--- src/rtl/hazard_stall_ctrl.sv ---
// Load-use hazard and stall controller sitting beside the ID stage.
// Handles multi-bubble load latency, D-cache freeze, branch flush and a stall-cycle counter.
//
// state    | meaning
// ---------+-------------------------------------------------------------
// IDLE     | no stall in progress; hazard/branch detection active
// LU_STALL | inserting remaining load-use bubbles (bub_cnt left, >= 1)
module hazard_stall_ctrl #(
  parameter int ADDR_W   = 5,
  parameter int LOAD_LAT = 1,
  parameter int CNT_W    = 32
) (
  input  logic              clk_i,
  input  logic              rst_i,
  input  logic              MemRead_i,
  input  logic              ALUSrc_i,
  input  logic [ADDR_W-1:0] RDaddr_i,
  input  logic [ADDR_W-1:0] RS1addr_i,
  input  logic [ADDR_W-1:0] RS2addr_i,
  input  logic              Branch_i,
  input  logic              DCacheStall_i,
  input  logic              ClrCnt_i,
  output logic              PCWrite_o,
  output logic              Stall_o,
  output logic              NoOp_o,
  output logic              Flush_o,
  output logic              Freeze_o,
  output logic              Busy_o,
  output logic [CNT_W-1:0]  StallCount_o
);

  if (LOAD_LAT < 1 || LOAD_LAT > 15) begin : g_bad_lat
    $error("hazard_stall_ctrl: LOAD_LAT must be in 1..15");
  end

  typedef enum logic {IDLE, LU_STALL} state_t;

  state_t     state, state_nxt;
  logic [3:0] bub_cnt, bub_cnt_nxt;
  logic       haz;
  logic       pcw, stall, noop, flush;

  assign haz = MemRead_i && (RDaddr_i != '0) &&
               ((RDaddr_i == RS1addr_i) || ((RDaddr_i == RS2addr_i) && !ALUSrc_i));

  always_ff @(posedge clk_i or negedge rst_i) begin
    if (!rst_i) begin
      state   <= IDLE;
      bub_cnt <= '0;
    end else begin
      state   <= state_nxt;
      bub_cnt <= bub_cnt_nxt;
    end
  end

  always_comb begin
    state_nxt   = state;
    bub_cnt_nxt = bub_cnt;
    pcw         = 1'b1;
    stall       = 1'b0;
    noop        = 1'b0;
    flush       = 1'b0;
    // a frozen pipeline holds everything; the hazard is re-evaluated after release
    if (DCacheStall_i) begin
      pcw = 1'b0;
    end else begin
      case (state)
        IDLE: begin
          if (haz) begin
            pcw   = 1'b0;
            stall = 1'b1;
            noop  = 1'b1;
            if (LOAD_LAT > 1) begin
              state_nxt   = LU_STALL;
              bub_cnt_nxt = 4'(LOAD_LAT - 1);
            end
          end else begin
            flush = Branch_i;
          end
        end
        LU_STALL: begin
          pcw   = 1'b0;
          stall = 1'b1;
          noop  = 1'b1;
          if (bub_cnt == 4'd1) begin
            state_nxt   = IDLE;
            bub_cnt_nxt = '0;
          end else begin
            bub_cnt_nxt = bub_cnt - 4'd1;
          end
        end
        default: begin
          state_nxt   = IDLE;
          bub_cnt_nxt = '0;
        end
      endcase
    end
  end

  // outputs pinned to the safe run state while reset is held
  assign PCWrite_o = pcw | !rst_i;
  assign Stall_o   = stall & rst_i;
  assign NoOp_o    = noop & rst_i;
  assign Flush_o   = flush & rst_i;
  assign Freeze_o  = DCacheStall_i & rst_i;
  assign Busy_o    = (state == LU_STALL) & rst_i;

  always_ff @(posedge clk_i or negedge rst_i) begin
    if (!rst_i) begin
      StallCount_o <= '0;
    end else if (ClrCnt_i) begin
      StallCount_o <= '0;
    end else if ((Stall_o || Freeze_o) && (StallCount_o != '1)) begin
      StallCount_o <= StallCount_o + 1'b1;
    end
  end

endmodule

--- config.mk ---
export PLATFORM = asap7
export DESIGN_NAME = hazard_stall_ctrl
export DESIGN_NICKNAME = d
export VERILOG_FILES = /design/src/rtl/hazard_stall_ctrl.sv
export SDC_FILE = /design/constraint.sdc
export NUM_CORES = 1
export LEC_CHECK = 0
export BUFFER_PORTS_ARGS = -buffer_cell BUFx2_ASAP7_75t_R
export CAP_MARGIN = 5
export CORE_UTILIZATION = 25
export CORNER = BC
export DETAILED_ROUTE_END_ITERATION = 12
export PLACE_DENSITY = 0.46
export SKIP_LAST_GASP = 1
export SYNTH_ARGS = -nofsm -noshare
export SYNTH_HDL_FRONTEND = slang
export SYNTH_SLANG_ARGS = --single-unit
--- constraint.sdc ---
# times in ps, capacitances in fF
create_clock -name clk_i -period 470 [get_ports clk_i]
set_input_delay 23.5 -clock clk_i [delete_from_list [all_inputs] [get_ports clk_i]]
set_output_delay 23.5 -clock clk_i [all_outputs]
set_load 0.5 [all_outputs]
# [After elaboration in Yosys (flattened, before gate mapping)]
# Cells that the tools add are included.
[word_totals] reg_bits=37
[classes] addsub=2 eq_ne=4 muxes=14 bitwise=7 n_reduce_logical=11
[op_table] cell="2-to-1 mux 32 bit" count=2
[op_table] cell="adder 32 x 1 -> 32 bit (second input constant)" count=1
[op_table] cell="!= test 32 bit (second input constant)" count=1
[op_table] cell="equality test 5 bit" count=2
[op_table] cell="2-to-1 mux 1 bit" count=9
[op_table] cell="nonzero test 5 bit" count=1
[op_table] cell="AND 1 bit" count=4
[op_table] cell="equality test 4 x 1 -> 1 bit (second input constant)" count=1
[op_table] cell="logical AND 1 bit" count=4
[op_table] cell="2-to-1 mux 4 bit" count=1
[op_table] cell="case mux 1 bit (2 select lines)" count=2
[op_table] cell="subtractor 4 x 1 -> 4 bit (second input constant)" count=1
[op_table] cell="zero test 1 bit" count=2
[op_table] cell="logical OR 1 bit" count=2
[op_table] cell="inverter 1 bit" count=2
[op_table] cell="AND reduction 2 bit" count=1
[op_table] cell="nonzero test 2 bit" count=1
[op_table] cell="OR 1 bit" count=1

# [Longest topological paths before layout]
# Gate-level depths: netlist of the first run.
[logic_depth] ltp_word=12 depth_mapped=9 mapped_depth_nobuf=7

# [Worst setup path after synthesis of the first run]
# No wires, ideal clock.
[synth_timing] kind="reg-to-reg" startpoint="register StallCount_o[2]" endpoint="register StallCount_o[30]" setup_time_ps=14.7 arrival_time_ps=216.0 t_required_ps=455.3 slack_ps=239.4 path_stages_with_launch=7 period_less_slack_ps=230.6 path_cell_list="DFFASRHQNx1 OR4x1 OR3x2 OR3x2 OR5x1 OAI22x1 OA21x2"
[synth_via] elab_chain_len=3 word_cells_on_any_way=6 cone_classes="add/sub: 1; eq/ne: 1; mux: 2; reduce/logical: 2"
[synth_lines] element="from (decl)" line_no="29" rtl="output logic [CNT_W-1:0] StallCount_o"
[synth_lines] element="from (signal assigned)" line_no="114" rtl="StallCount_o <= StallCount_o + 1'b1;"
[synth_lines] element="adder 32 x 1 -> 32 bit or != test 32 bit (tied branches)" line_no="114, 113"
[synth_lines] element="2-to-1 mux 32 bit or logical AND 1 bit (tied branches)" line_no="113" rtl="end else if ((Stall_o || Freeze_o) && (StallCount_o != '1)) begin"
[synth_lines] element="2-to-1 mux 32 bit or nonzero test 2 bit (tied branches)"
# Several ways; a longest one is shown, not always the timed one. The select of a mux whose other input is x is not followed.
# A chain may end at the register's enable or synchronous reset.

# [Worst setup path in the final report of the first run]
[layout_timing] startpoint="register StallCount_o[2]" endpoint="register StallCount_o[23]"
# Same word-level chain as after synthesis.

==> results by group, run 1 <==
Status
  – Outcome: complete, no violations

Power
  – Leakage power of the design: 21.97 nW
  – Power density over the cells: 5375 nW/um2
  – Max VDD drop: 1.452 mV

Route
  – Initial detailed-routing violation count: 44
  – Number of DRC violations after detailed routing: 0
  – WL/cell: 2.000 um
  – Antenna Nets Post-Route: 0
  – Total length of routed wires: 906 um
  – Via count: 2899
  – Pre-Repair DR Iteration Count: 3
  – Detail-routed via count per cell: 6.400

Critical path
  – R2R Setup Slk: 184 ps
  – Cell depth of the worst flop-to-flop path: 6
  – Nature of the critical path endpoint: flip-flop
  – Largest stage delay on the critical path: 51 ps
  – Highest-delay cell along the critical path: DFFASRHQNx1
  – Category of cells accounting for the largest share of critical-path delay: simple AND/OR/NAND/NOR gates
  – Critical path buffers and inverters: 0
  – Setup Crit Path Kind: reg -> reg
  – Setup crit start: StallCount_o[2]
  – Worst endpoint required time: 499 ps
  – CP Launch Type: flip-flop
  – Maximum fanout along the worst path: 20
  – Critical R2R Launch: StallCount_o[2]
  – Critical Path, Cell by Cell: OR4x1 > OR3x2 > NOR3x2 > AND2x2 > OR5x1 > AND3x1
  – Worst reg2reg endpoint: StallCount_o[23]
  – Arrival time at the worst endpoint: 315 ps

Global routing
  – Maximum number of pins on one net before global-route repair: 40
  – Global-route congestion overflow total: 0
  – Via count of the first global-routing pass: 2757
  – Global-route wire length before repair: 1.433 mm
  – GR Util All Layers: 0.05414

Timing
  – Measured slew at the worst slew-check pin: 100.5 ps
  – Setup violators final: 0
  – Shortest clock period the worst path allows after layout: 285.9 ps
  – Post-route setup slack: 184.1 ps
  – Share of the cycle needed by the critical path after routing: 0.6082
  – Final Max Slew Viols: 0
  – Final hold violations: 0
  – Max frequency: 3.498 GHz
  – Slew margin rel.: 0.6861
  – Layout Skew: 3.789 ps
  – RSZ-0062 raised after global routing: no
  – Total negative slack: 0 ps

Final layout
  – Final antenna diode count: 0
  – Most frequent cells in the layout: BUFx2 (59), INVx1 (42), DFFASRHQNx1 (37), TIEHIx1 (37)
  – Most common library cell in the layout ignoring fill and taps: BUFx2
  – P&R area growth vs syn: 20.89%
  – Filler cells: 732
  – Proportion of layout cells with a drive suffix above 1: 0.3664
  – Number of nets in the layout: 384

Die
  – Num ports: 60
  – Cell Rows: 45
  – Overall die area: 205.1 um2
  – Starting density of the core: 0.2549
  – Die height: 14.32 um
  – Chip width: 14.32 um
  – Area inside the core boundary: 148.9 um2

Logic synthesis
  – Largest family of logic cells by synthesized area: simple AND/OR/NAND/NOR gates
  – Number of library cell types mapped by synthesis: 34
  – Area share of xor/xnor cells in the synthesized design: 0.05914
  – Per-instance average area after synthesis: 0.1386 um2
  – Syn Inst Count: 274
  – Warnings from Yosys: 1
  – Simple-gate share of the synthesized area: 0.2588
  – Top area cells in the synthesized netlist: DFFASRHQNx1 (37%), INVx1 (4.8%), OA21x2 (4.3%)
  – Area share of fa/ha/maj cells after synthesis: 0
  – Synth Register Bits: 37
  – Biggest area consumer among synthesized cells: DFFASRHQNx1
  – Share of the synthesized area in the top cell type: 0.3694
  – Synthesized cell area: 37.97 um2
  – Compound-Gate Fraction of Synth Area: 0.2177
  – Sequential element share of the synthesized area: 0.3694

Clock tree
  – TritonCTS clock tree: done
  – Worst-case clock buffer depth: 2
  – Clock insertion delay at the later pin of the skew report: 43 ps
  – Number of buffers created by CTS: 5
  – Cell at the root of the clock tree: BUFx4
  – Clk sink count: 37
  – Worst-path clk slew: 19 ps
  – Post-CTS Repair Setup Buffers: 0
  – # resized after CTS: 0
  – Count of H-tree levels built during CTS: 2
  – Hold-fix buffer count after cts: 0

Placed design
  – Gpl congestion: 0.5318
  – Post-DP HPWL: 649.6 um
  – Port Buffers: 59
  – Worst slack, placed: 192.3 ps

Worst hold path
  – Classification of the worst-slack hold path: in -> async

Run
  – Number of maximum-capacitance constraint violations: 0
## cell type report
cell class	instances	area [um2]	area share
Clock inverter	2	0.1604	0.003494
Timing Repair Buffer	61	4.476	0.09752
Multi-Input combinational cell	176	20.34	0.4431
Tap cell	90	2.624	0.05718
Sequential cell	37	14.03	0.3056
Clock buffer	6	0.6853	0.01493
Tie cell	37	1.618	0.03526
Inverter	44	1.968	0.04288
## how the worst max path moves through the flow
stage | slack [ps] | to | cells past startpoint
6_report | 184 | StallCount_o[23] | 6
5_1_grt | 176 | PCWrite_o | 5
4_1_cts | 188 | StallCount_o[23] | 6
3_5_place_dp | 192 | StallCount_o[23] | 6
3_3_place_gp | 192 | StallCount_o[23] | 6
2_1_floorplan | 239 | StallCount_o[30] | 6
## kinds of logic after synthesis
kind of cell	Yosys count
other	1
xor gates and xnor gates	14
and+or+nand+nor	100
AOI/OAI and AO/OA	62
buffers and inverters	60
DFF	37
## layer usage
layer	vias to the layer above	routed length, um	GRT usage
M2	1628	384	0.1278
M1	1105	-	-
M4	22	89	0.02562
M5	0	14	0.009366
M7	-	0	0
M3	144	419	0.1015
M6	0	0	0
## cells in the mapped netlist, drive strengths merged
| cell | n |
|---|---|
| BUF | 16 |
| AND2 | 5 |
| AND5 | 7 |
| OA31 | 7 |
| AOI221 | 5 |
| OR2 | 13 |
| OAI21 | 3 |
| DFFASRHQN | 37 |
| AND3 | 6 |
| TIEHI | 1 |
| NOR3 | 2 |
| AO21 | 13 |
| OR3 | 18 |
| AOI21 | 5 |
| OAI22 | 1 |
| NOR2 | 12 |
| OA211 | 4 |
| XNOR2 | 4 |
| INV | 44 |
| OR5 | 10 |
| AND4 | 5 |
| OR4 | 14 |
| AOI211 | 8 |
| OA21 | 16 |
| XOR2 | 10 |
| NAND2 | 8 |
## flip-flops by register name (all words and copies together), names as in the netlist
signal and cells:
StallCount_o 32, state 1, bub_cnt 4
## stage by stage
| stage | hold WS [ps] | power [W] | std cells | instance area (um2) | util |
|---|---|---|---|---|---|
| after floorplan | 6.597 | 0.0001575 | 310 | 39.54 | - |
| after global placement | 43.60 | 0.0001671 | 445 | 45.05 | 0.3025 |
| after detailed placement | 43.80 | 0.0001669 | 445 | 45.05 | 0.3025 |
| after CTS | 8.899 | 0.0002484 | 453 | 45.90 | 0.3082 |
| after global routing | 9.595 | 0.0002558 | 453 | 45.90 | 0.3082 |
| final | 5.060 | 0.0002467 | 453 | 45.90 | 0.3082 |
## power by group
part | internal [W] | total [W] | switching, W
Sequential | 0.0000865 | 0.0000982 | 0.0000118
Combinational | 0.0000325 | 0.0000665 | 0.0000339
Clock | 0.0000375 | 0.0000820 | 0.0000445
Power figures use the tool's default switching activity.
==> inputs of run 2 (changes only) <==
clock period = 270 ps   (was 470 ps; I/O delays follow)
==> results by group, run 2 (synthesis results as in run 1) <==
Status
  – Outcome: complete, no violations

Die
  – Num ports: 60
  – Chip width: 14.32 um
  – Area inside the core boundary: 148.9 um2
  – Overall die area: 205.1 um2
  – Starting density of the core: 0.2549
  – Cell Rows: 45
  – Die height: 14.32 um

Clock tree
  – Clk sink count: 37
  – Number of buffers created by CTS: 5
  – Post-CTS Repair Setup Buffers: 0
  – # resized after CTS: 0
  – Worst-case clock buffer depth: 2
  – Clock insertion delay at the later pin of the skew report: 44 ps
  – Worst-path clk slew: 19 ps
  – TritonCTS clock tree: done
  – Count of H-tree levels built during CTS: 2
  – Cell at the root of the clock tree: BUFx4

Global routing
  – Global-route wire length before repair: 1.487 mm
  – GR Util All Layers: 0.05636
  – Via count of the first global-routing pass: 2907
  – Global-route congestion overflow total: 0
  – Maximum number of pins on one net before global-route repair: 40

Power
  – Fraction of power consumed by sequential logic: 0.376
  – Cell-internal power: 0.0002967 W
  – Max VDD drop: 3.132 mV
  – Switching share of power: 0.3464
  – Power density over the cells: 9659 nW/um2
  – Relative contribution of the clock network to total power: 0.366
  – P_sw: 0.0001572 W
  – Combinational share of power: 0.258
  – Leakage power of the design: 23.50 nW

Route
  – WL/cell: 2.009 um
  – Number of DRC violations after detailed routing: 0
  – Pre-Repair DR Iteration Count: 3
  – Detail-routed via count per cell: 6.336
  – Antenna Nets Post-Route: 0
  – Initial detailed-routing violation count: 55
  – Via count: 2940
  – Total length of routed wires: 932 um

Final layout
  – Final antenna diode count: 0
  – Filler cells: 735
  – Final cell count without fillers: 464
  – Most common library cell in the layout ignoring fill and taps: BUFx2
  – Reg with most FFs: StallCount_o
  – Proportion of layout cells with a drive suffix above 1: 0.3850
  – Sequential cell area in the final layout: 14.03 um2
  – Most frequent cells in the layout: BUFx2 (62), INVx1 (42), DFFASRHQNx1 (37), TIEHIx1 (37)
  – Total area of multi-input combinational cells: 20.34 um2
  – P&R area growth vs syn: 23.77%
  – Biggest registers after layout: StallCount_o: 32 flops, bub_cnt: 4 flops, state: 1 flops
  – Flip-flop count of the largest register after layout: 32
  – Number of nets in the layout: 395

Run
  – Number of maximum-capacitance constraint violations: 0

Timing
  – Final hold violations: 0
  – Final Max Slew Viols: 0
  – Share of the cycle needed by the critical path after routing: 0.9328
  – Shortest clock period the worst path allows after layout: 251.9 ps
  – Post-route setup slack: 18.14 ps
  – Max frequency: 3.971 GHz
  – Layout Skew: 4.036 ps
  – Setup violators final: 0
  – Slew margin rel.: 0.6080
  – Measured slew at the worst slew-check pin: 125.4 ps
  – Total negative slack: 0 ps
  – RSZ-0062 raised after global routing: no

Critical path
  – Critical R2R Launch: StallCount_o[25]
  – Setup Crit Path Kind: reg -> reg
  – Worst endpoint required time: 302 ps
  – Setup crit start: StallCount_o[25]
  – Maximum fanout along the worst path: 20
  – Nature of the critical path endpoint: flip-flop
  – CP Launch Type: flip-flop
  – Arrival time at the worst endpoint: 283 ps

Placed design
  – Port Buffers: 59
  – Gpl congestion: 0.5470
  – Worst slack, placed: 24.37 ps
  – Placed Instances: 453
  – Post-DP HPWL: 671.6 um

Worst hold path
  – Classification of the worst-slack hold path: in -> reg
  – Hold Path Origin: ClrCnt_i
[run 2: final timing paths]
check	cells after the start	to	slack (ps)
worst max register to register	6	StallCount_o[23]	18
worst min-delay path	2	StallCount_o[31]	6
max in group asynchronous	4	StallCount_o[1]	218
worst min register to register	1	StallCount_o[24]	45
worst max-delay path	6	StallCount_o[23]	18
min in group asynchronous	4	StallCount_o[31]	10
[run 2: critical path: stages, from the launching register on]
cell,delay [ps]
DFFASRHQNx1,50
OR3x1,33
OR5x1,42
INVx3,15
AND2x2,41
OR5x1,32
AND3x1,19
[run 2: layout make-up]
cell class              count  share of cell area
inverters                  44             0.04189
tie cells                  37             0.03444
multi-input cells         176              0.4328
repair buffers             72              0.1148
flip-flops and latches     37              0.2985
clock buffers               7             0.01955
well taps                  90             0.05585
clock inverters             1            0.002172
[run 2: power groups by stage]
stage / clock network [W] / logic (W) / registers, W
floorplan: 0 / 0.000107 / 0.000167
global placement: 0 / 0.000117 / 0.000175
detailed placement: 0 / 0.000117 / 0.000175
CTS: 0.000171 / 0.000118 / 0.000171
global route: 0.000178 / 0.000123 / 0.000172
finish: 0.000166 / 0.000117 / 0.000171
[run 2: timing repair]
action | 4_1_cts | 5_1_grt
setup endpoints to repair | 0 | 0
hold buffers | 2 | 1
hold endpoints to repair | 14 | 1
[run 2: metrics by stage]
step	total power, W	hold slack [ps]	area, um2	utilization
CTS	0.0004599	5.137	46.92	0.3150
detailed placement	0.0002914	44.10	45.75	0.3072
global route	0.0004729	7.726	46.99	0.3155
global placement	0.0002914	43.62	45.75	0.3072
finish	0.0004539	5.864	46.99	0.3155
floorplan	0.0002741	-3.404	39.54	-
[run 2: metal layers]
layer | share of wire | vias up | wire (um) | global-route usage
M3 | 0.47 | 142 | 436 | 0.1083
M7 | 0 | - | 0 | 0
M2 | 0.43 | 1648 | 402 | 0.1319
M5 | 0.020 | 0 | 19 | 0.01295
M4 | 0.079 | 23 | 74 | 0.02141
M6 | 0 | 0 | 0 | 0
M1 | - | 1127 | - | -
